### src/rtl/muldiv_pkg.sv
// muldiv_pkg
//   Shared definitions for the iterative multiply/divide sequencer:
//   operation encodings carried on op_i and the sequencer state encoding.
//   No ports (package).
package muldiv_pkg;

  localparam int OP_W = 2;

  localparam logic [OP_W-1:0] OP_MULU = 2'b00;
  localparam logic [OP_W-1:0] OP_DIVU = 2'b01;
  localparam logic [OP_W-1:0] OP_MUL  = 2'b10;
  localparam logic [OP_W-1:0] OP_DIV  = 2'b11;

  typedef enum logic [1:0] {
    ST_IDLE = 2'b00,
    ST_RUN  = 2'b01,
    ST_FIX  = 2'b10
  } state_e;

endpackage

### src/rtl/muldiv_if.sv
// muldiv_if
//   Request/response bundle between the datapath (master) and the
//   multiply/divide sequencer (slave).
//   master drives: start_i, op_i, src1_i, src2_i
//   slave drives : ready_o, busy_o, done_o, hi_o, lo_o, div_zero_o
import muldiv_pkg::*;

interface muldiv_if #(parameter int WIDTH = 32);

  logic              start_i;
  logic [OP_W-1:0]   op_i;
  logic [WIDTH-1:0]  src1_i;
  logic [WIDTH-1:0]  src2_i;
  logic              ready_o;
  logic              busy_o;
  logic              done_o;
  logic [WIDTH-1:0]  hi_o;
  logic [WIDTH-1:0]  lo_o;
  logic              div_zero_o;

  modport master (
    output start_i, op_i, src1_i, src2_i,
    input  ready_o, busy_o, done_o, hi_o, lo_o, div_zero_o
  );

  modport slave (
    input  start_i, op_i, src1_i, src2_i,
    output ready_o, busy_o, done_o, hi_o, lo_o, div_zero_o
  );

endinterface

### src/rtl/muldiv_addsub.sv
// muldiv_addsub
//   W-bit adder/subtractor shared by the multiply (add) and restoring
//   divide (subtract) steps.
//   a, b  : operands
//   sub   : 1 -> a - b, 0 -> a + b
//   sum   : W-bit result
//   cout  : carry out; when subtracting, 1 means a >= b (no borrow)
module muldiv_addsub #(
  parameter int W = 33
) (
  input  logic [W-1:0] a,
  input  logic [W-1:0] b,
  input  logic         sub,
  output logic [W-1:0] sum,
  output logic         cout
);

  logic [W-1:0] b_eff;

  assign b_eff = sub ? ~b : b;
  assign {cout, sum} = {1'b0, a} + {1'b0, b_eff} + {{W{1'b0}}, sub};

endmodule

### src/rtl/muldiv_seq.sv
// muldiv_seq
//   Iterative multiply/divide sequencer: one shift-add (MUL) or
//   restoring shift-subtract (DIV) step per cycle, then one FIX cycle
//   for sign correction and result load.
//   clk_i  : clock, rising edge
//   rst_n  : synchronous reset, active low
//   bus    : muldiv_if.slave (start_i/op_i/src1_i/src2_i in;
//            ready_o/busy_o/done_o/hi_o/lo_o/div_zero_o out)
//   Build option: define MULDIV_SIGNED_EN to make ops 10/11 signed;
//   otherwise op_i[1] has no effect.
//
//   state   | meaning
//   --------+---------------------------------------------
//   ST_IDLE | ready for a request, results held
//   ST_RUN  | WIDTH iteration steps, cnt WIDTH-1 down to 0
//   ST_FIX  | sign correction, load hi_o/lo_o, pulse done
import muldiv_pkg::*;

module muldiv_seq #(
  parameter int WIDTH = 32,
  parameter int CNT_W = 6
) (
  input  logic    clk_i,
  input  logic    rst_n,
  muldiv_if.slave bus
);

  state_e state_q, state_d;

  logic [CNT_W-1:0] cnt_q;
  logic [WIDTH-1:0] acc_hi_q;   // MUL: product high half; DIV: remainder
  logic [WIDTH-1:0] acc_lo_q;   // MUL: multiplier/product low; DIV: dividend/quotient
  logic [WIDTH-1:0] opnd_q;     // MUL: multiplicand; DIV: divisor
  logic             is_div_q;
  logic             neg_a_q;
  logic             neg_b_q;
  logic             dz_q;
  logic [WIDTH-1:0] hi_q;
  logic [WIDTH-1:0] lo_q;
  logic             done_q;
  logic             div_zero_q;

  logic             op_div;
  logic             op_signed;
  logic             src1_neg;
  logic             src2_neg;
  logic [WIDTH-1:0] src1_mag;
  logic [WIDTH-1:0] src2_mag;

  assign op_div = (bus.op_i == OP_DIVU) || (bus.op_i == OP_DIV);

`ifdef MULDIV_SIGNED_EN
  assign op_signed = (bus.op_i == OP_MUL) || (bus.op_i == OP_DIV);
`else
  assign op_signed = 1'b0;
`endif

  // Signed ops run on magnitudes; the signs are kept for the FIX cycle.
  assign src1_neg = op_signed & bus.src1_i[WIDTH-1];
  assign src2_neg = op_signed & bus.src2_i[WIDTH-1];
  assign src1_mag = src1_neg ? -bus.src1_i : bus.src1_i;
  assign src2_mag = src2_neg ? -bus.src2_i : bus.src2_i;

  // DIV presents the left-shifted remainder {rem, next dividend bit};
  // MUL presents the zero-extended high accumulator.
  logic [WIDTH:0] as_a;
  logic [WIDTH:0] as_b;
  logic [WIDTH:0] as_sum;
  logic           as_cout;

  assign as_a = is_div_q ? {acc_hi_q, acc_lo_q[WIDTH-1]} : {1'b0, acc_hi_q};
  assign as_b = {1'b0, opnd_q};

  muldiv_addsub #(.W(WIDTH + 1)) u_addsub (
    .a    (as_a),
    .b    (as_b),
    .sub  (is_div_q),
    .sum  (as_sum),
    .cout (as_cout)
  );

  always_ff @(posedge clk_i) begin
    if (!rst_n) state_q <= ST_IDLE;
    else        state_q <= state_d;
  end

  always_comb begin
    state_d     = state_q;
    bus.ready_o = 1'b0;
    bus.busy_o  = 1'b0;
    unique case (state_q)
      ST_IDLE: begin
        bus.ready_o = 1'b1;
        if (bus.start_i) state_d = ST_RUN;
      end
      ST_RUN: begin
        bus.busy_o = 1'b1;
        if (cnt_q == '0) state_d = ST_FIX;
      end
      ST_FIX: begin
        bus.busy_o = 1'b1;
        state_d    = ST_IDLE;
      end
      default: state_d = ST_IDLE;
    endcase
  end

  // Sign correction. The remainder follows the dividend's sign, which also
  // makes a divide-by-zero return the original dividend on hi.
  logic                 neg_prod;
  logic [2*WIDTH-1:0]   prod_raw;
  logic [2*WIDTH-1:0]   prod_fix;
  logic [WIDTH-1:0]     res_hi;
  logic [WIDTH-1:0]     res_lo;

  always_comb begin
    neg_prod = neg_a_q ^ neg_b_q;
    prod_raw = {acc_hi_q, acc_lo_q};
    prod_fix = neg_prod ? -prod_raw : prod_raw;
    res_hi   = prod_fix[2*WIDTH-1:WIDTH];
    res_lo   = prod_fix[WIDTH-1:0];
    if (is_div_q) begin
      res_hi = neg_a_q ? -acc_hi_q : acc_hi_q;
      if (dz_q) res_lo = '1;
      else      res_lo = neg_prod ? -acc_lo_q : acc_lo_q;
    end
  end

  always_ff @(posedge clk_i) begin
    if (!rst_n) begin
      cnt_q      <= '0;
      acc_hi_q   <= '0;
      acc_lo_q   <= '0;
      opnd_q     <= '0;
      is_div_q   <= 1'b0;
      neg_a_q    <= 1'b0;
      neg_b_q    <= 1'b0;
      dz_q       <= 1'b0;
      hi_q       <= '0;
      lo_q       <= '0;
      done_q     <= 1'b0;
      div_zero_q <= 1'b0;
    end else begin
      done_q <= 1'b0;
      unique case (state_q)
        ST_IDLE: begin
          if (bus.start_i) begin
            cnt_q      <= CNT_W'(WIDTH - 1);
            acc_hi_q   <= '0;
            acc_lo_q   <= op_div ? src1_mag : src2_mag;
            opnd_q     <= op_div ? src2_mag : src1_mag;
            is_div_q   <= op_div;
            neg_a_q    <= src1_neg;
            neg_b_q    <= src2_neg;
            dz_q       <= op_div && (bus.src2_i == '0);
            div_zero_q <= 1'b0;
          end
        end
        ST_RUN: begin
          cnt_q <= cnt_q - CNT_W'(1);
          if (is_div_q) begin
            acc_hi_q <= as_cout ? as_sum[WIDTH-1:0] : as_a[WIDTH-1:0];
            acc_lo_q <= {acc_lo_q[WIDTH-2:0], as_cout};
          end else begin
            acc_hi_q <= acc_lo_q[0] ? as_sum[WIDTH:1] : {1'b0, acc_hi_q[WIDTH-1:1]};
            acc_lo_q <= {(acc_lo_q[0] ? as_sum[0] : acc_hi_q[0]), acc_lo_q[WIDTH-1:1]};
          end
        end
        ST_FIX: begin
          hi_q       <= res_hi;
          lo_q       <= res_lo;
          div_zero_q <= dz_q;
          done_q     <= 1'b1;
        end
        default: ;
      endcase
    end
  end

  assign bus.done_o     = done_q;
  assign bus.hi_o       = hi_q;
  assign bus.lo_o       = lo_q;
  assign bus.div_zero_o = div_zero_q;

endmodule
### src/flat_wrapper.sv
// flat-port wrapper written by rule: the top's interface ports become plain ports
module muldiv_seq_flat 
#(
  parameter int WIDTH = 32,
  parameter int CNT_W = 6
)
  (clk_i, rst_n, bus_start_i, bus_op_i, bus_src1_i, bus_src2_i, bus_ready_o, bus_busy_o, bus_done_o, bus_hi_o, bus_lo_o, bus_div_zero_o);
  muldiv_if #(.WIDTH(WIDTH)) bus_i ();
  input  logic clk_i;
  input  logic rst_n;
  input wire logic [$bits(bus_i.start_i)-1:0] bus_start_i;
  input wire logic [$bits(bus_i.op_i)-1:0] bus_op_i;
  input wire logic [$bits(bus_i.src1_i)-1:0] bus_src1_i;
  input wire logic [$bits(bus_i.src2_i)-1:0] bus_src2_i;
  output wire logic [$bits(bus_i.ready_o)-1:0] bus_ready_o;
  output wire logic [$bits(bus_i.busy_o)-1:0] bus_busy_o;
  output wire logic [$bits(bus_i.done_o)-1:0] bus_done_o;
  output wire logic [$bits(bus_i.hi_o)-1:0] bus_hi_o;
  output wire logic [$bits(bus_i.lo_o)-1:0] bus_lo_o;
  output wire logic [$bits(bus_i.div_zero_o)-1:0] bus_div_zero_o;
  assign bus_i.start_i = bus_start_i;
  assign bus_i.op_i = bus_op_i;
  assign bus_i.src1_i = bus_src1_i;
  assign bus_i.src2_i = bus_src2_i;
  assign bus_ready_o = bus_i.ready_o;
  assign bus_busy_o = bus_i.busy_o;
  assign bus_done_o = bus_i.done_o;
  assign bus_hi_o = bus_i.hi_o;
  assign bus_lo_o = bus_i.lo_o;
  assign bus_div_zero_o = bus_i.div_zero_o;
  muldiv_seq #(.WIDTH(WIDTH), .CNT_W(CNT_W)) u_core (.clk_i(clk_i), .rst_n(rst_n), .bus(bus_i));
endmodule
### config.mk
export PLATFORM = asap7
export DESIGN_NAME = muldiv_seq_flat
export DESIGN_NICKNAME = d
export VERILOG_FILES = /design/src/rtl/muldiv_pkg.sv /design/src/rtl/muldiv_if.sv /design/src/rtl/muldiv_addsub.sv /design/src/rtl/muldiv_seq.sv /design/src/flat_wrapper.sv
export SDC_FILE = /design/constraint.sdc
export NUM_CORES = 1
export LEC_CHECK = 0
export BUFFER_PORTS_ARGS = -buffer_cell BUFx2_ASAP7_75t_R
export CAP_MARGIN = 20
export CORE_MARGIN = 2.5
export CORE_UTILIZATION = 30
export CORNER = TC
export DETAILED_ROUTE_END_ITERATION = 12
export PLACE_DENSITY = 0.52
export SLEW_MARGIN = 20
export SYNTH_ARGS = -nofsm -noshare
export SYNTH_HDL_FRONTEND = slang
export SYNTH_SLANG_ARGS = --single-unit
### constraint.sdc
# times in ps, capacitances in fF
create_clock -name clk_i -period 900 [get_ports clk_i]
set_input_delay 90 -clock clk_i [delete_from_list [all_inputs] [get_ports clk_i]]
set_output_delay 90 -clock clk_i [all_outputs]
set_load 5 [all_outputs]
### asap7_excerpts/config.mk
# Some lines of asap7/config.mk
# The design's config.mk overrides what is set with ?=.
export DONT_USE_CELLS          = *x1p*_ASAP7* *xp*_ASAP7*
export DONT_USE_CELLS          += SDF* ICG*
export IO_PLACER_H             ?= M4
export IO_PLACER_V             ?= M5
export PLACE_DENSITY ?= 0.60
export MIN_ROUTING_LAYER       ?= M2
export MIN_CLK_ROUTING_LAYER   ?= M4
export MAX_ROUTING_LAYER       ?= M7
### asap7_excerpts/tech.lef
# Some lines of asap7/lef/asap7_tech_1x_201209.lef
LAYER M2
  TYPE ROUTING ;
  DIRECTION HORIZONTAL ;
  WIDTH 0.018 ;
  PITCH 0.045 0.036 ;
END M2
LAYER M3
  TYPE ROUTING ;
  DIRECTION VERTICAL ;
  PITCH 0.036 ;
  WIDTH 0.018 ;
END M3
LAYER M4
  TYPE ROUTING ;
  DIRECTION HORIZONTAL ;
  PITCH 0.048 ;
  WIDTH 0.024 ;
END M4
LAYER M5
  TYPE ROUTING ;
  DIRECTION VERTICAL ;
  PITCH 0.048 ;
  WIDTH 0.024 ;
END M5
LAYER M6
  TYPE ROUTING ;
  DIRECTION HORIZONTAL ;
  PITCH 0.064 ;
  WIDTH 0.032 ;
END M6
LAYER M7
  TYPE ROUTING ;
  DIRECTION VERTICAL ;
  PITCH 0.064 ;
  WIDTH 0.032 ;
  TYPE ROUTING ;
  DIRECTION VERTICAL ;
END M7
# Some lines of asap7/lef/asap7sc7p5t_28_R_1x_220121a.lef
SITE asap7sc7p5t
  CLASS CORE ;
  SIZE 0.054 BY 0.270 ;
END asap7sc7p5t
### asap7_excerpts/setRC.tcl
# Some lines of asap7/setRC.tcl
# kohm/um and fF/um, for estimates until the routed wires are extracted.
set_layer_rc -layer M2 -resistance 4.62311E-02 -capacitance 1.84542E-01
set_layer_rc -layer M3 -resistance 3.63251E-02 -capacitance 1.53955E-01
set_layer_rc -layer M4 -resistance 2.03083E-02 -capacitance 1.89434E-01
set_layer_rc -layer M5 -resistance 1.93005E-02 -capacitance 1.71593E-01
set_layer_rc -layer M6 -resistance 1.18619E-02 -capacitance 1.76146E-01
set_layer_rc -layer M7 -resistance 1.25311E-02 -capacitance 1.47030E-01
set_wire_rc -signal -resistance 3.23151E-02 -capacitance 1.73323E-01
set_wire_rc -clock -resistance 5.13971E-02 -capacitance 1.44549E-01
### asap7_excerpts/cells.lib
/* Parts of the Liberty data used for synthesis and timing (excerpt, values as in the source). It
   holds, for a selection of cell families, the type with the most total area after synthesis of the
   first run. It also covers part of the worst setup path after synthesis of the first run. Some of
   that path's arcs have their delay table, in full. Where several tables fit an arc's edges, the
   slowest sets its delay; tables that set no delay on this path are left out. Further tables are
   examples, with their first few index points only. All files have the units and conditions of the
   first. Other cells, attributes and tables are omitted. */
/* asap7/lib/NLDM/asap7sc7p5t_AO_RVT_TT_nldm_211120.lib.gz */
library (asap7sc7p5t_AO_RVT_TT_nldm_211120) {
  delay_model : table_lookup;
  capacitive_load_unit (1,ff);
  leakage_power_unit : "1pW";
  time_unit : "1ps";
  voltage_unit : "1V";
  nom_temperature : 25;
  nom_voltage : 0.7;
  operating_conditions (PVT_0P7V_25C) {
    process : 1;
    temperature : 25;
    voltage : 0.7;
  }
  lu_table_template (delay_template_7x7_x1) {
    variable_1 : input_net_transition;
    variable_2 : total_output_net_capacitance;
  }
  cell (AO21x1_ASAP7_75t_R) {
    area : 0.08748;
    leakage_power () {
      value : 121.333;
    }
    pin (Y) {
      direction : output;
      function : "(A1 * A2) + (B)";
    }
    pin (A1) {
      direction : input;
      capacitance : 0.556025;
    }
    pin (A2) {
      direction : input;
      capacitance : 0.57002;
    }
    pin (B) {
      direction : input;
      capacitance : 0.570737;
    }
  }
  cell (AO32x1_ASAP7_75t_R) {
    area : 0.11664;
    pin (Y) {
      direction : output;
      function : "(A1 * A2 * A3) + (B1 * B2)";
      timing () {
        related_pin : "A1";
        timing_sense : positive_unate;
        timing_type : combinational;
        when : "(A2 * A3 * B1 * !B2)";
        cell_fall (delay_template_7x7_x1) {
          index_1 ("5, 10, 20, 40, 80, 160, 320");
          index_2 ("0.72, 1.44, 2.88, 5.76, 11.52, 23.04, 46.08");
          values ( \
            "26.703, 30.087, 35.7559, 45.7711, 64.7275, 102.154, 176.843", \
            "27.9323, 31.2992, 36.9718, 46.9975, 65.9508, 103.386, 178.066", \
            "30.3594, 33.7406, 39.4078, 49.4308, 68.4063, 105.84, 180.523", \
            "35.1016, 38.5225, 44.2085, 54.2992, 73.2537, 110.69, 185.373", \
            "42.2387, 45.8623, 51.795, 62.0807, 81.1767, 118.636, 193.293", \
            "52.9263, 56.8324, 63.0898, 73.6315, 92.8523, 130.64, 205.261", \
            "68.7386, 73.1123, 79.7995, 90.7806, 110.367, 147.998, 223.072" \
          );
        }
      }
    }
    pin (A1) {
      direction : input;
      capacitance : 0.502399;
    }
    pin (A2) {
      direction : input;
      capacitance : 0.416872;
    }
    pin (A3) {
      direction : input;
      capacitance : 0.465327;
    }
    pin (B1) {
      direction : input;
      capacitance : 0.443051;
    }
    pin (B2) {
      direction : input;
      capacitance : 0.401133;
    }
  }
}
/* asap7/lib/NLDM/asap7sc7p5t_INVBUF_RVT_TT_nldm_220122.lib.gz */
library (asap7sc7p5t_INVBUF_RVT_TT_nldm_211120) {
  lu_table_template (delay_template_7x7_x1) {
    variable_1 : input_net_transition;
    variable_2 : total_output_net_capacitance;
  }
  cell (BUFx2_ASAP7_75t_R) {
    area : 0.0729;
    pin (Y) {
      direction : output;
      function : "A";
      timing () {
        related_pin : "A";
        timing_sense : positive_unate;
        timing_type : combinational;
        cell_rise (delay_template_7x7_x1) {
          index_1 ("5, 10, 20, 40, 80, 160, 320");
          index_2 ("1.44, 2.88, 5.76, 11.52, 23.04, 46.08, 92.16");
          values ( \
            "17.1391, 20.4947, 26.5415, 38.1179, 60.9729, 106.576, 197.685", \
            "18.9382, 22.2233, 28.3809, 39.8884, 62.7182, 108.327, 199.436", \
            "22.2077, 25.515, 31.5351, 43.0399, 65.9169, 111.526, 202.637", \
            "27.6291, 31.04, 37.1229, 48.6769, 71.4952, 117.088, 208.215", \
            "34.9755, 38.488, 44.615, 56.2311, 79.1033, 124.755, 215.846", \
            "44.65, 48.4698, 54.6971, 66.3408, 89.2373, 135.164, 226.117", \
            "56.8816, 61.3067, 67.9985, 79.7046, 102.412, 148.057, 239.265" \
          );
        }
      }
    }
    pin (A) {
      direction : input;
      capacitance : 0.534279;
    }
  }
}
/* asap7/lib/NLDM/asap7sc7p5t_OA_RVT_TT_nldm_211120.lib.gz */
library (asap7sc7p5t_OA_RVT_TT_nldm_211120) {
  cell (OA211x2_ASAP7_75t_R) {
    area : 0.11664;
    leakage_power () {
      value : 158.446;
    }
    pin (Y) {
      direction : output;
      function : "(A1 * B * C) + (A2 * B * C)";
    }
    pin (A1) {
      direction : input;
      capacitance : 0.488092;
    }
    pin (A2) {
      direction : input;
      capacitance : 0.516908;
    }
    pin (B) {
      direction : input;
      capacitance : 0.393812;
    }
    pin (C) {
      direction : input;
      capacitance : 0.404454;
    }
  }
}
/* asap7/lib/NLDM/asap7sc7p5t_SEQ_RVT_TT_nldm_220123.lib */
library (asap7sc7p5t_SEQ_RVT_TT_nldm_220123) {
  power_lut_template (passive_power_template_7x1) {
    variable_1 : input_transition_time;
  }
  cell (DFFHQNx1_ASAP7_75t_R) {
    area : 0.2916;
    leakage_power () {
      value : 229.737;
    }
    pin (QN) {
      direction : output;
      function : "IQN";
    }
    pin (CLK) {
      direction : input;
      capacitance : 0.474736;
      internal_power () {
        when : "(!D * !QN)";
        fall_power (passive_power_template_7x1) {
          index_1 ("5, 10");
          values ( \
            "0.573837, 0.570405" \
          );
        }
      }
    }
    pin (D) {
      direction : input;
      capacitance : 0.558822;
    }
    ff (IQN,IQNN) {
      clocked_on : "CLK";
      next_state : "!D";
    }
  }
}
[The excerpt's cells in the synthesized netlist of the first run]
Instances and area
  DFFHQNx1: count 172, total area 50.155 um^2
  AO21x1: count 246, total area 21.520 um^2
  OA211x2: count 173, total area 20.179 um^2
  BUFx2: count 141, total area 10.279 um^2
  AO32x1: count 23, total area 2.683 um^2
  other types (38): count 986, total area 95.295 um^2
  total: count 1741, total area 200.110 um^2

[Worst setup path after synthesis of the first run, arc by arc]
OpenSTA, ideal clock, no wires.
Launch
  path kind: reg2reg
  launch clock arrival: 0.0 ps
Arcs
  DFFHQNx1: arc CLK->QN, transitions rise->rise, input transition 0.0 ps, load capacitance 1.82 fF, cell delay 52.1 ps, output arrival 52.1 ps
  BUFx6f: arc A->Y, transitions rise->rise, input transition 28.1 ps, load capacitance 8.53 fF, cell delay 26.2 ps, output arrival 78.4 ps
  BUFx12f: arc A->Y, transitions rise->rise, input transition 17.2 ps, load capacitance 9.50 fF, cell delay 21.0 ps, output arrival 99.3 ps
  BUFx12f: arc A->Y, transitions rise->rise, input transition 12.5 ps, load capacitance 8.88 fF, cell delay 19.2 ps, output arrival 118.5 ps
  BUFx2: arc A->Y, transitions rise->rise, input transition 11.9 ps, load capacitance 6.87 fF, cell delay 31.2 ps, output arrival 149.7 ps
  BUFx3: arc A->Y, transitions rise->rise, input transition 33.7 ps, load capacitance 6.52 fF, cell delay 31.7 ps, output arrival 181.4 ps
  BUFx2: arc A->Y, transitions rise->rise, input transition 23.6 ps, load capacitance 6.21 fF, cell delay 33.4 ps, output arrival 214.8 ps
  BUFx2: arc A->Y, transitions rise->rise, input transition 31.0 ps, load capacitance 4.90 fF, cell delay 32.8 ps, output arrival 247.6 ps
  BUFx2: arc A->Y, transitions rise->rise, input transition 25.6 ps, load capacitance 4.98 fF, cell delay 31.5 ps, output arrival 279.1 ps
  BUFx2: arc A->Y, transitions rise->rise, input transition 25.8 ps, load capacitance 6.19 fF, cell delay 34.0 ps, output arrival 313.1 ps
  XOR2x2: arc A->Y, transitions rise->fall, input transition 31.0 ps, load capacitance 2.00 fF, cell delay 33.8 ps, output arrival 346.9 ps
  FAx1: arc B->CON, transitions fall->rise, input transition 14.1 ps, load capacitance 1.56 fF, cell delay 30.1 ps, output arrival 377.1 ps
  INVx1: arc A->Y, transitions rise->fall, input transition 47.3 ps, load capacitance 0.50 fF, cell delay 12.5 ps, output arrival 389.6 ps
  AO32x1: arc A1->Y, transitions fall->fall, input transition 13.9 ps, load capacitance 1.46 fF, cell delay 32.3 ps, output arrival 421.9 ps
  AO32x1: arc A1->Y, transitions fall->fall, input transition 16.7 ps, load capacitance 2.56 fF, cell delay 37.4 ps, output arrival 459.3 ps
  AO21x1: arc A2->Y, transitions fall->fall, input transition 23.7 ps, load capacitance 2.42 fF, cell delay 30.9 ps, output arrival 490.2 ps
  AO211x2: arc A1->Y, transitions fall->fall, input transition 20.8 ps, load capacitance 1.93 fF, cell delay 28.3 ps, output arrival 518.5 ps
  AO21x1: arc A1->Y, transitions fall->fall, input transition 12.4 ps, load capacitance 1.53 fF, cell delay 25.3 ps, output arrival 543.8 ps
  AO21x1: arc A2->Y, transitions fall->fall, input transition 15.1 ps, load capacitance 1.38 fF, cell delay 24.6 ps, output arrival 568.4 ps
  XOR2x2: arc B->Y, transitions fall->rise, input transition 14.1 ps, load capacitance 1.14 fF, cell delay 34.9 ps, output arrival 603.3 ps
  AO21x1: arc A2->Y, transitions rise->rise, input transition 11.5 ps, load capacitance 0.50 fF, cell delay 17.7 ps, output arrival 621.1 ps
  AO222x2: arc B2->Y, transitions rise->rise, input transition 9.6 ps, load capacitance 0.56 fF, cell delay 23.9 ps, output arrival 645.0 ps
At the end point
  arrival time: 645.0 ps
  data required time: 879.9 ps
  slack: 235.0 ps

==> results.sh, run 1 <==
export IMPL_r2r_slack_ps=212
export IMPL_synth_area_leaders="DFFHQNx1 (25%), AO21x1 (11%), OA211x2 (10%)"
export IMPL_coreArea_um2=654
export IMPL_rows=94
export IMPL_endpoint_kind="flop"
export IMPL_synth_comb_area_leader="compound AO/OA/AOI/OAI gates"
export IMPL_criticalPathCategory="flop to flop"
export IMPL_cts_tree="built"
export IMPL_firstDrtPassIters=4
export IMPL_critPathMaxFanout=62
export IMPL_yosysTopAreaCell="DFFHQNx1"
export IMPL_route_antenna_remaining_nets=0
export IMPL_io_pins=137
export IMPL_grt_pass1_wl_um=8050
export IMPL_relSlewSlack_pct=29.2
export IMPL_pre_cts_slack_ps=209
export IMPL_num_vias=15734
export IMPL_dp_hpwl_um=3860
export IMPL_holdPathEnd="u_core.dz_q"
export IMPL_synth_simple_area_share_pct=23.0
export IMPL_utilization_pct=32.9
export IMPL_num_fill_cells=3161
export IMPL_cts_root_buf="BUFx8"
export IMPL_clk_pin_slew_ps=15
export IMPL_track_usage_pct=6.67
export IMPL_maxCapViolations=0
export IMPL_area_growth_pct=7.40
export IMPL_die_h_um=30.8
export IMPL_hold_depth=4
export IMPL_clk_path_buf_depth=2
export IMPL_cp_num_buf_inv=5
export IMPL_cts_made_buffers=17
export IMPL_synth_net_count=1811
export IMPL_status="complete, no violations"
export IMPL_rr_startpoint="u_core.is_div_q"
export IMPL_htree_levels=4
export IMPL_grt_pass1_vias=13874
export IMPL_synth_commonest_cells="AO21x1 (246), INVx1 (175), AND2x2 (173), OA211x2 (173), DFFHQNx1 (172)"
export IMPL_syn_cell_area_um2=200
export IMPL_r2r_end="u_core.acc_hi_q[9]"
export IMPL_leakage_nw=203
export IMPL_wirelength_um=5440
export IMPL_synth_cell_type_count=43
export IMPL_synthCells=1741
export IMPL_drt_iter0_markers=369
export IMPL_synth_seq_cells=172
export IMPL_post_cts_resize_count=0
export IMPL_rsz0062_at_grt="no"
export IMPL_yosys_area_top_type_share_pct=25.1
export IMPL_die_area_um2=950
export IMPL_yosysSeqAreaShare_pct=25.1
export IMPL_p_per_area_nw_per_um2=3550
export IMPL_synth_most_common_cell="AO21x1"
export IMPL_arrival_ps=754
export IMPL_clock_sinks=172
export IMPL_cts_setup_buffers=0
export IMPL_dieWidth_um=30.8
export IMPL_reg2reg_depth=16
export IMPL_start_util_pct=30.6
export IMPL_grt_overflow_total=0
export IMPL_drv_slew=0
export IMPL_cp_cell_sequence="BUFx6f, BUFx24, AND2x2, OR3x1, OA211x2, AO32x1, AO221x1, AO221x1, AO21x2, OA21x2, BUFx12f, BUFx12f, BUFx3, AND3x1, OAI21x1, AO32x1"
export IMPL_synth_fa_ha_area_share_pct=0.823
export IMPL_cp_start_kind="flop"
export IMPL_setup_viol=0
export IMPL_hold_path_class="input port to flop"
export IMPL_required_ps=966
export IMPL_crit_family="compound AO/OA/AOI/OAI gates"
export IMPL_clock_fmax_mhz=1450
export IMPL_fin_skew_ps=11.7
export IMPL_diodes=0
export IMPL_wl_per_cell_um=2.72
export IMPL_syn_avg_cell_area_um2=0.115
export IMPL_slowest_delay_ps=76
export IMPL_fin_crit_sh_pct=76.4
export IMPL_hold_viol_final=0
export IMPL_clk_latency_ps=87
export IMPL_synth_compound_area_share_pct=34.2
export IMPL_tightest_slew_ps=227
export IMPL_ys_warn_count=1
export IMPL_period_needed_ps=688
export IMPL_gp_congestion=0.586
export IMPL_numPortBuffers=135
export IMPL_hp_start="bus_src2_i[14]"
export IMPL_ctsHoldBuffers=0
export IMPL_synth_xor_area_share_pct=6.84
export IMPL_vias_per_cell=7.85
export IMPL_nets=1825
export IMPL_peakVddDrop_mv=1.26
export IMPL_setup_ws_ps=212
export IMPL_synthFlopType="DFFHQNx1"
export IMPL_grt_max_degree=149
export IMPL_tns_ps=0
export IMPL_layout_drive_gt1_share_pct=40.8
export IMPL_drc_errors=0
export IMPL_total_power_uw=762
export IMPL_critical_path_slowest_cell="DFFHQNx3"
export IMPL_async_flop_share_pct=0
## routing by layer
layer	wire length [µm]	GRT usage (%)	vias to the layer above	part of all wire [%]
M5	186	1.91	0	3.4
M6	0	0	0	0
M4	477	2.63	127	8.8
M7	0	0	-	0
M3	2500	12.6	736	46
M1	-	-	6063	-
M2	2270	15.4	8808	42
## where the power goes
part,internal [mW],switching (mW),leakage [nW]
registers,0.249,0.0249,38.4
clock network,0.153,0.107,10.9
logic,0.116,0.113,154
## metrics by stage
stage          instances  hold slack [ps]  cell area [µm²]
2_1_floorplan       1741             58.9              200
3_5_place_dp        1968             63.6              206
4_1_cts             2000             46.8              214
5_1_grt             2004             45.1              215
3_3_place_gp        1968             62.9              206
6_report            2004             48.4              215
## cell families (layout without fill, tap and decap cells)
family,Yosys count,in the layout
AO/OA/AOI/OAI,618,618
AND/OR/NAND/NOR,518,518
buffers and inverters,336,363
flip-flops,172,172
XOR/XNOR,85,85
adder cells (fa/ha/maj),12,12
## tightest hold or removal path, delay by kind of cell
family / cells / cell delay [ps]
buffers and inverters: 1 / 16
and+or+nand+nor: 2 / 26
AOI/OAI and AO/OA: 1 / 17
## layout by cell type, fill, tap and decap left out, types with 14 or more instances in the layout
cell and instances:
OA21x2 36, INVx1 173, AO32x1 23, BUFx2 138
NOR2x1 64, OAI21x1 37, BUFx16f 16, AND4x1 14
AND3x1 31, AO21x1 246, XNOR2x2 48, BUFx3 14
DFFHQNx1 170, OR3x1 37, OA211x2 173, OR2x2 34
AO221x1 56, XOR2x2 33, NAND2x1 149, AND2x2 173
## flip-flops by register name, summed over array words and instances (netlist names)
register	cells
u_core.acc_hi_q	32
u_core.acc_lo_q	32
u_core.bus.div_zero_o	1
u_core.bus.done_o	1
u_core.bus.hi_o	32
u_core.bus.lo_o	32
u_core.cnt_q	6
u_core.dz_q	1
u_core.is_div_q	1
u_core.opnd_q	32
u_core.state_q	2
## worst max path at each step
stage | cells after the start | slack [ps] | to | startpoint
after floorplan | 21 | 235 | u_core.acc_hi_q[29] | u_core.is_div_q
after global placement | 13 | 210 | u_core.acc_hi_q[9] | u_core.is_div_q
after detailed placement | 13 | 209 | u_core.acc_hi_q[9] | u_core.is_div_q
after CTS | 13 | 209 | u_core.acc_hi_q[9] | u_core.is_div_q
after global routing | 16 | 196 | u_core.acc_hi_q[9] | u_core.is_div_q
final | 16 | 212 | u_core.acc_hi_q[9] | u_core.is_div_q
## cell type report
cell class	count	area, µm²	area share, %
clock buffer	23	6.28	2.92
tap	236	6.88	3.20
inverter	176	7.76	3.61
timing repair buffer	155	12.8	5.94
clock inverter	9	1.33	0.617
multi-input combinational	1233	130	60.4
sequential	172	50.2	23.4
(Power assumes the default switching activity.)
==> run 2: changes to the inputs <==
==> constraint.sdc (replaced) <==
# times in ps, capacitances in fF
create_clock -name clk_i -period 710 [get_ports clk_i]
set_input_delay 71 -clock clk_i [delete_from_list [all_inputs] [get_ports clk_i]]
set_output_delay 71 -clock clk_i [all_outputs]
set_load 5 [all_outputs]
==> run 2 against run 1 <==
Sequential share of layout area barely moved. Total power rose by 28%. Count of clock-buffer cells in the layout fell by 3. Design area barely moved. Combinational power rose by 26%. Setup slack got worse by 140 ps. Maximum frequency rose by 8.7%. Register-to-register slack got worse by 140 ps. Routed wire length rose by 0.42%. First-iteration DRC count rose by 25%. Hold slack got worse by 16 ps. Core utilization barely moved.
==> results.sh, run 2 (synthesis results as in run 1) <==
export IMPL_status="complete, no violations"
export IMPL_total_power_uw=976
export IMPL_clock_fmax_mhz=1580
export IMPL_setup_ws_ps=77.0
export IMPL_post_cts_resize_count=0
export IMPL_die_area_um2=950
export IMPL_cts_tree="built"
export IMPL_cts_setup_buffers=0
export IMPL_cp_start_kind="flop"
export IMPL_clk_pin_slew_ps=14
export IMPL_rsz0062_at_grt="no"
export IMPL_endpoint_kind="flop"
export IMPL_wl_per_cell_um=2.72
export IMPL_vias_per_cell=7.91
export IMPL_critPathMaxFanout=39
export IMPL_clk_latency_ps=85
export IMPL_drt_iter0_markers=463
export IMPL_drc_errors=0
export IMPL_layout_commonest_cell="AO21x1"
export IMPL_fin_skew_ps=7.64
export IMPL_setup_viol=0
export IMPL_fin_crit_sh_pct=89.2
export IMPL_p_per_area_nw_per_um2=4540
export IMPL_area_growth_pct=7.47
export IMPL_num_fill_cells=3202
export IMPL_ctsHoldBuffers=0
export IMPL_peakVddDrop_mv=1.50
export IMPL_criticalPathCategory="flop to flop"
export IMPL_grt_pass1_vias=13935
export IMPL_firstDrtPassIters=5
export IMPL_coreArea_um2=654
export IMPL_hold_depth=4
export IMPL_grt_pass1_wl_um=8050
export IMPL_numPortBuffers=135
export IMPL_drv_slew=0
export IMPL_hold_path_class="input port to flop"
export IMPL_hold_viol_final=0
export IMPL_cts_root_buf="BUFx8"
export IMPL_pre_cts_slack_ps=82.7
export IMPL_period_needed_ps=633
export IMPL_gp_congestion=0.571
export IMPL_tightest_slew_ps=224
export IMPL_required_ps=783
export IMPL_io_pins=137
export IMPL_die_h_um=30.8
export IMPL_grt_overflow_total=0
export IMPL_grt_max_degree=67
export IMPL_maxCapViolations=0
export IMPL_nets=1831
export IMPL_dieWidth_um=30.8
export IMPL_dp_hpwl_um=3960
export IMPL_mostFrequentLayoutCells="AO21x1 (246), INVx1 (173), OA211x2 (173), AND2x2 (173), DFFHQNx1 (170)"
export IMPL_wirelength_um=5460
export IMPL_layout_drive_gt1_share_pct=41.0
export IMPL_arrival_ps=706
export IMPL_htree_levels=4
export IMPL_clock_sinks=172
export IMPL_clk_path_buf_depth=2
export IMPL_rows=94
export IMPL_tns_ps=0
export IMPL_whs_ps=32.5
export IMPL_cts_made_buffers=17
export IMPL_start_util_pct=30.6
export IMPL_reg2reg_depth=13
export IMPL_track_usage_pct=6.69
export IMPL_relSlewSlack_pct=30.0
export IMPL_num_vias=15891
export IMPL_leakage_nw=202
export IMPL_route_antenna_remaining_nets=0
export IMPL_diodes=0
==> run 2: cell count changes in the layout (fill, tap and decap cells not counted) <==
cell	delta
CKINVDCx6p67	+1
BUFx3	+8
BUFx6f	+1
INVx5	-1
BUFx12f	-2
BUFx24	-1
INVx3	+1
BUFx2	-3
INVx8	+1
==> run 2: final timing paths <==
path	from	to	slack [ps]
max	u_core.is_div_q	u_core.acc_hi_q[14]	77
min	bus_src1_i[31]	u_core.opnd_q[31]	33
max reg2reg	u_core.is_div_q	u_core.acc_hi_q[14]	77
min reg2reg	u_core.cnt_q[5]	u_core.state_q[1]	63
==> run 2: through the flow <==
step           std cells  instance area [µm²]  utilization [%]
6_report            2009                  215             32.9
3_5_place_dp        1978                  207             31.7
5_1_grt             2009                  215             32.9
4_1_cts             2009                  215             32.9
3_3_place_gp        1978                  207             31.7
2_1_floorplan       1741                  200                -
==> run 2: worst max-delay path, cell delays in order, from the launching register on <==
cell and delay [ps]:
DFFHQNx3 105, INVx3 62, BUFx3 56, NAND2x1 21, AND4x1 40, AND2x2 28, AND5x1 41, AO221x1 28
AO21x2 23, OA21x2 61, BUFx3 51, AND2x2 29, XNOR2x1 21, AO221x1 27
==> run 2: power breakdown <==
group          switching (mW)  internal (mW)  total [mW]
combinational           0.142          0.146       0.288
clock                   0.140          0.200       0.340
sequential             0.0333          0.315       0.349
==> run 2: routing by layer <==
metal  up-vias  track usage [%]  wire length (µm)
M5           0             1.73               159
M6           0                0                 0
M3         830             12.9              2560
M7           -                0                 0
M4         121             2.67               531
M1        6075                -                 -
M2        8865             15.3              2220
==> run 2: area by class of cell <==
| type | instances | area, µm² | area share [%] |
|---|---|---|---|
| tap | 236 | 6.88 | 3.20 |
| sequential | 172 | 50.2 | 23.3 |
| timing repair buffer | 161 | 12.4 | 5.77 |
| multi-input combinational | 1233 | 130 | 60.3 |
| clock inverter | 11 | 1.79 | 0.834 |
| clock buffer | 20 | 6.30 | 2.93 |
| inverter | 176 | 7.76 | 3.61 |
==> run 3: changes to the inputs <==
--- a/config.mk
+++ b/config.mk
@@ -11,7 +11,7 @@
 export CORE_UTILIZATION = 30
 export CORNER = TC
 export DETAILED_ROUTE_END_ITERATION = 12
-export PLACE_DENSITY = 0.52
+export REMOVE_ABC_BUFFERS = 1
 export SLEW_MARGIN = 20
 export SYNTH_ARGS = -nofsm -noshare
 export SYNTH_HDL_FRONTEND = slang
==> run 3 against run 2 <==
Clock skew rose by 1.1 ps. Sequential power about the same. Cell count about the same. Die area did not move. Maximum frequency is 3.9% lower. Sequential share of layout area hardly changed. Flip-flop and latch count unchanged. Critical endpoint is now u_core.acc_hi_q[0]. Setup slack worse by 26 ps. Critical path type unchanged. Design area hardly changed. Register-to-register slack got worse by 26 ps. Non-clock buffer count down 3. Largest power group is now the clock network. Total power rose by 1.8%.
==> results.sh, run 3 (synthesis results as in run 1) <==
export IMPL_nets=1828
export IMPL_numPortBuffers=135
export IMPL_post_cts_resize_count=0
export IMPL_p_per_area_nw_per_um2=4620
export IMPL_grt_pass1_vias=13958
export IMPL_fin_crit_sh_pct=92.8
export IMPL_startpoint="u_core.is_div_q"
export IMPL_hold_path_class="input port to flop"
export IMPL_area_growth_pct=7.55
export IMPL_rows=94
export IMPL_rr_startpoint="u_core.is_div_q"
export IMPL_grt_overflow_total=0
export IMPL_dp_hpwl_um=3890
export IMPL_dieWidth_um=30.8
export IMPL_rsz0062_at_grt="no"
export IMPL_cts_setup_buffers=0
export IMPL_cts_made_buffers=17
export IMPL_mostFrequentLayoutCells="AO21x1 (246), INVx1 (173), OA211x2 (173), AND2x2 (173), DFFHQNx1 (171)"
export IMPL_clock_sinks=172
export IMPL_drt_iter0_markers=498
export IMPL_final_cell_area_um2=215
export IMPL_required_ps=783
export IMPL_setup_viol=0
export IMPL_relSlewSlack_pct=28.6
export IMPL_layout_drive_gt1_share_pct=40.9
export IMPL_layout_commonest_cell="AO21x1"
export IMPL_grt_pass1_wl_um=8010
export IMPL_arrival_ps=732
export IMPL_ctsHoldBuffers=0
export IMPL_io_pins=137
export IMPL_hp_start="bus_src2_i[14]"
export IMPL_track_usage_pct=6.63
export IMPL_maxCapViolations=0
export IMPL_fin_skew_ps=8.73
export IMPL_criticalPathCategory="flop to flop"
export IMPL_wl_per_cell_um=2.69
export IMPL_status="complete, no violations"
export IMPL_peakVddDrop_mv=2.20
export IMPL_cts_tree="built"
export IMPL_start_util_pct=30.6
export IMPL_tightest_slew_ps=229
export IMPL_gp_congestion=0.556
export IMPL_die_h_um=30.8
export IMPL_coreArea_um2=654
export IMPL_wirelength_um=5400
export IMPL_leakage_nw=203
export IMPL_firstDrtPassIters=4
export IMPL_total_power_uw=994
export IMPL_num_vias=15800
export IMPL_period_needed_ps=659
export IMPL_clk_path_buf_depth=2
export IMPL_route_antenna_remaining_nets=0
export IMPL_fin_cells=2007
export IMPL_clk_latency_ps=85
export IMPL_htree_levels=4
export IMPL_cp_start_kind="flop"
export IMPL_cts_root_buf="BUFx8"
export IMPL_clk_pin_slew_ps=16
export IMPL_diodes=0
export IMPL_clock_fmax_mhz=1520
export IMPL_placed_area_um2=207
export IMPL_drv_slew=0
export IMPL_dp_cells=1975
export IMPL_critPathMaxFanout=98
export IMPL_grt_max_degree=99
export IMPL_endpoint_kind="flop"
export IMPL_vias_per_cell=7.87
export IMPL_die_area_um2=950
export IMPL_hold_viol_final=0
export IMPL_drc_errors=0
-- run 3: cell types whose count changed in the layout (fill, tap and decap cells not counted) --
cell / change
BUFx3: -5
BUFx6f: +2
CKINVDCx6p67: -2
INVx3: -2
BUFx10: +1
BUFx2: +1
BUFx24: +1
CKINVDCx5p33: +1
DFFHQNx1: +1
DFFHQNx2: -1
INVx5: +1
INVx6: -1
INVx8: +1
-- run 3: path summary, 6_finish.rpt --
kind	endpoint	slack (ps)	depth (start not counted)
max reg2reg	u_core.acc_hi_q[0]	51	13
min	u_core.dz_q	34	4
max	u_core.acc_hi_q[0]	51	13
min reg2reg	u_core.state_q[1]	60	1
-- run 3: cell type report --
| cell class | count | area, µm² |
|---|---|---|
| fillers | 3141 | 439 |
| multi-input cells | 1233 | 130 |
| flip-flops and latches | 172 | 50.2 |
| repair buffers | 158 | 12.3 |
| inverters | 176 | 7.76 |
| clock buffers | 23 | 7.01 |
| well taps | 236 | 6.88 |
| clock inverters | 9 | 1.40 |
-- run 3: critical path, stage by stage (launching register included) --
cell	delay, ps
DFFHQNx3	92
BUFx10	48
AND2x2	63
OR3x1	30
OA211x2	42
AND2x2	26
AND5x1	25
AO221x1	30
AO21x2	30
OA21x2	63
BUFx6f	44
AND2x2	25
XNOR2x1	19
AO222x2	39
-- run 3: stage by stage --
step	hold WS, ps	TNS [ps]	setup WS [ps]	utilization (%)
CTS	30.6	0	115	32.9
global route	27.9	0	90.7	32.9
global placement	63.2	0	118	31.6
finish	33.6	0	51.0	32.9
detailed placement	63.6	0	116	31.6
floorplan	58.9	-46770	-1031	-
-- run 3: layer usage --
metal  GRT usage, %  routed length (µm)  up-vias
M6                0                   0        0
M3             12.4                2430      880
M1                -                   -     6070
M2             15.4                2240     8756
M7                0                   0        -
M4             3.18                 600       92
M5             1.40                 128        2
-- run 3: report_power, final --
part	internal (mW)	total [mW]	switching, mW	leakage, nW
combinational	0.146	0.288	0.142	152
clock	0.219	0.358	0.139	12.3
sequential	0.315	0.347	0.0320	38.4
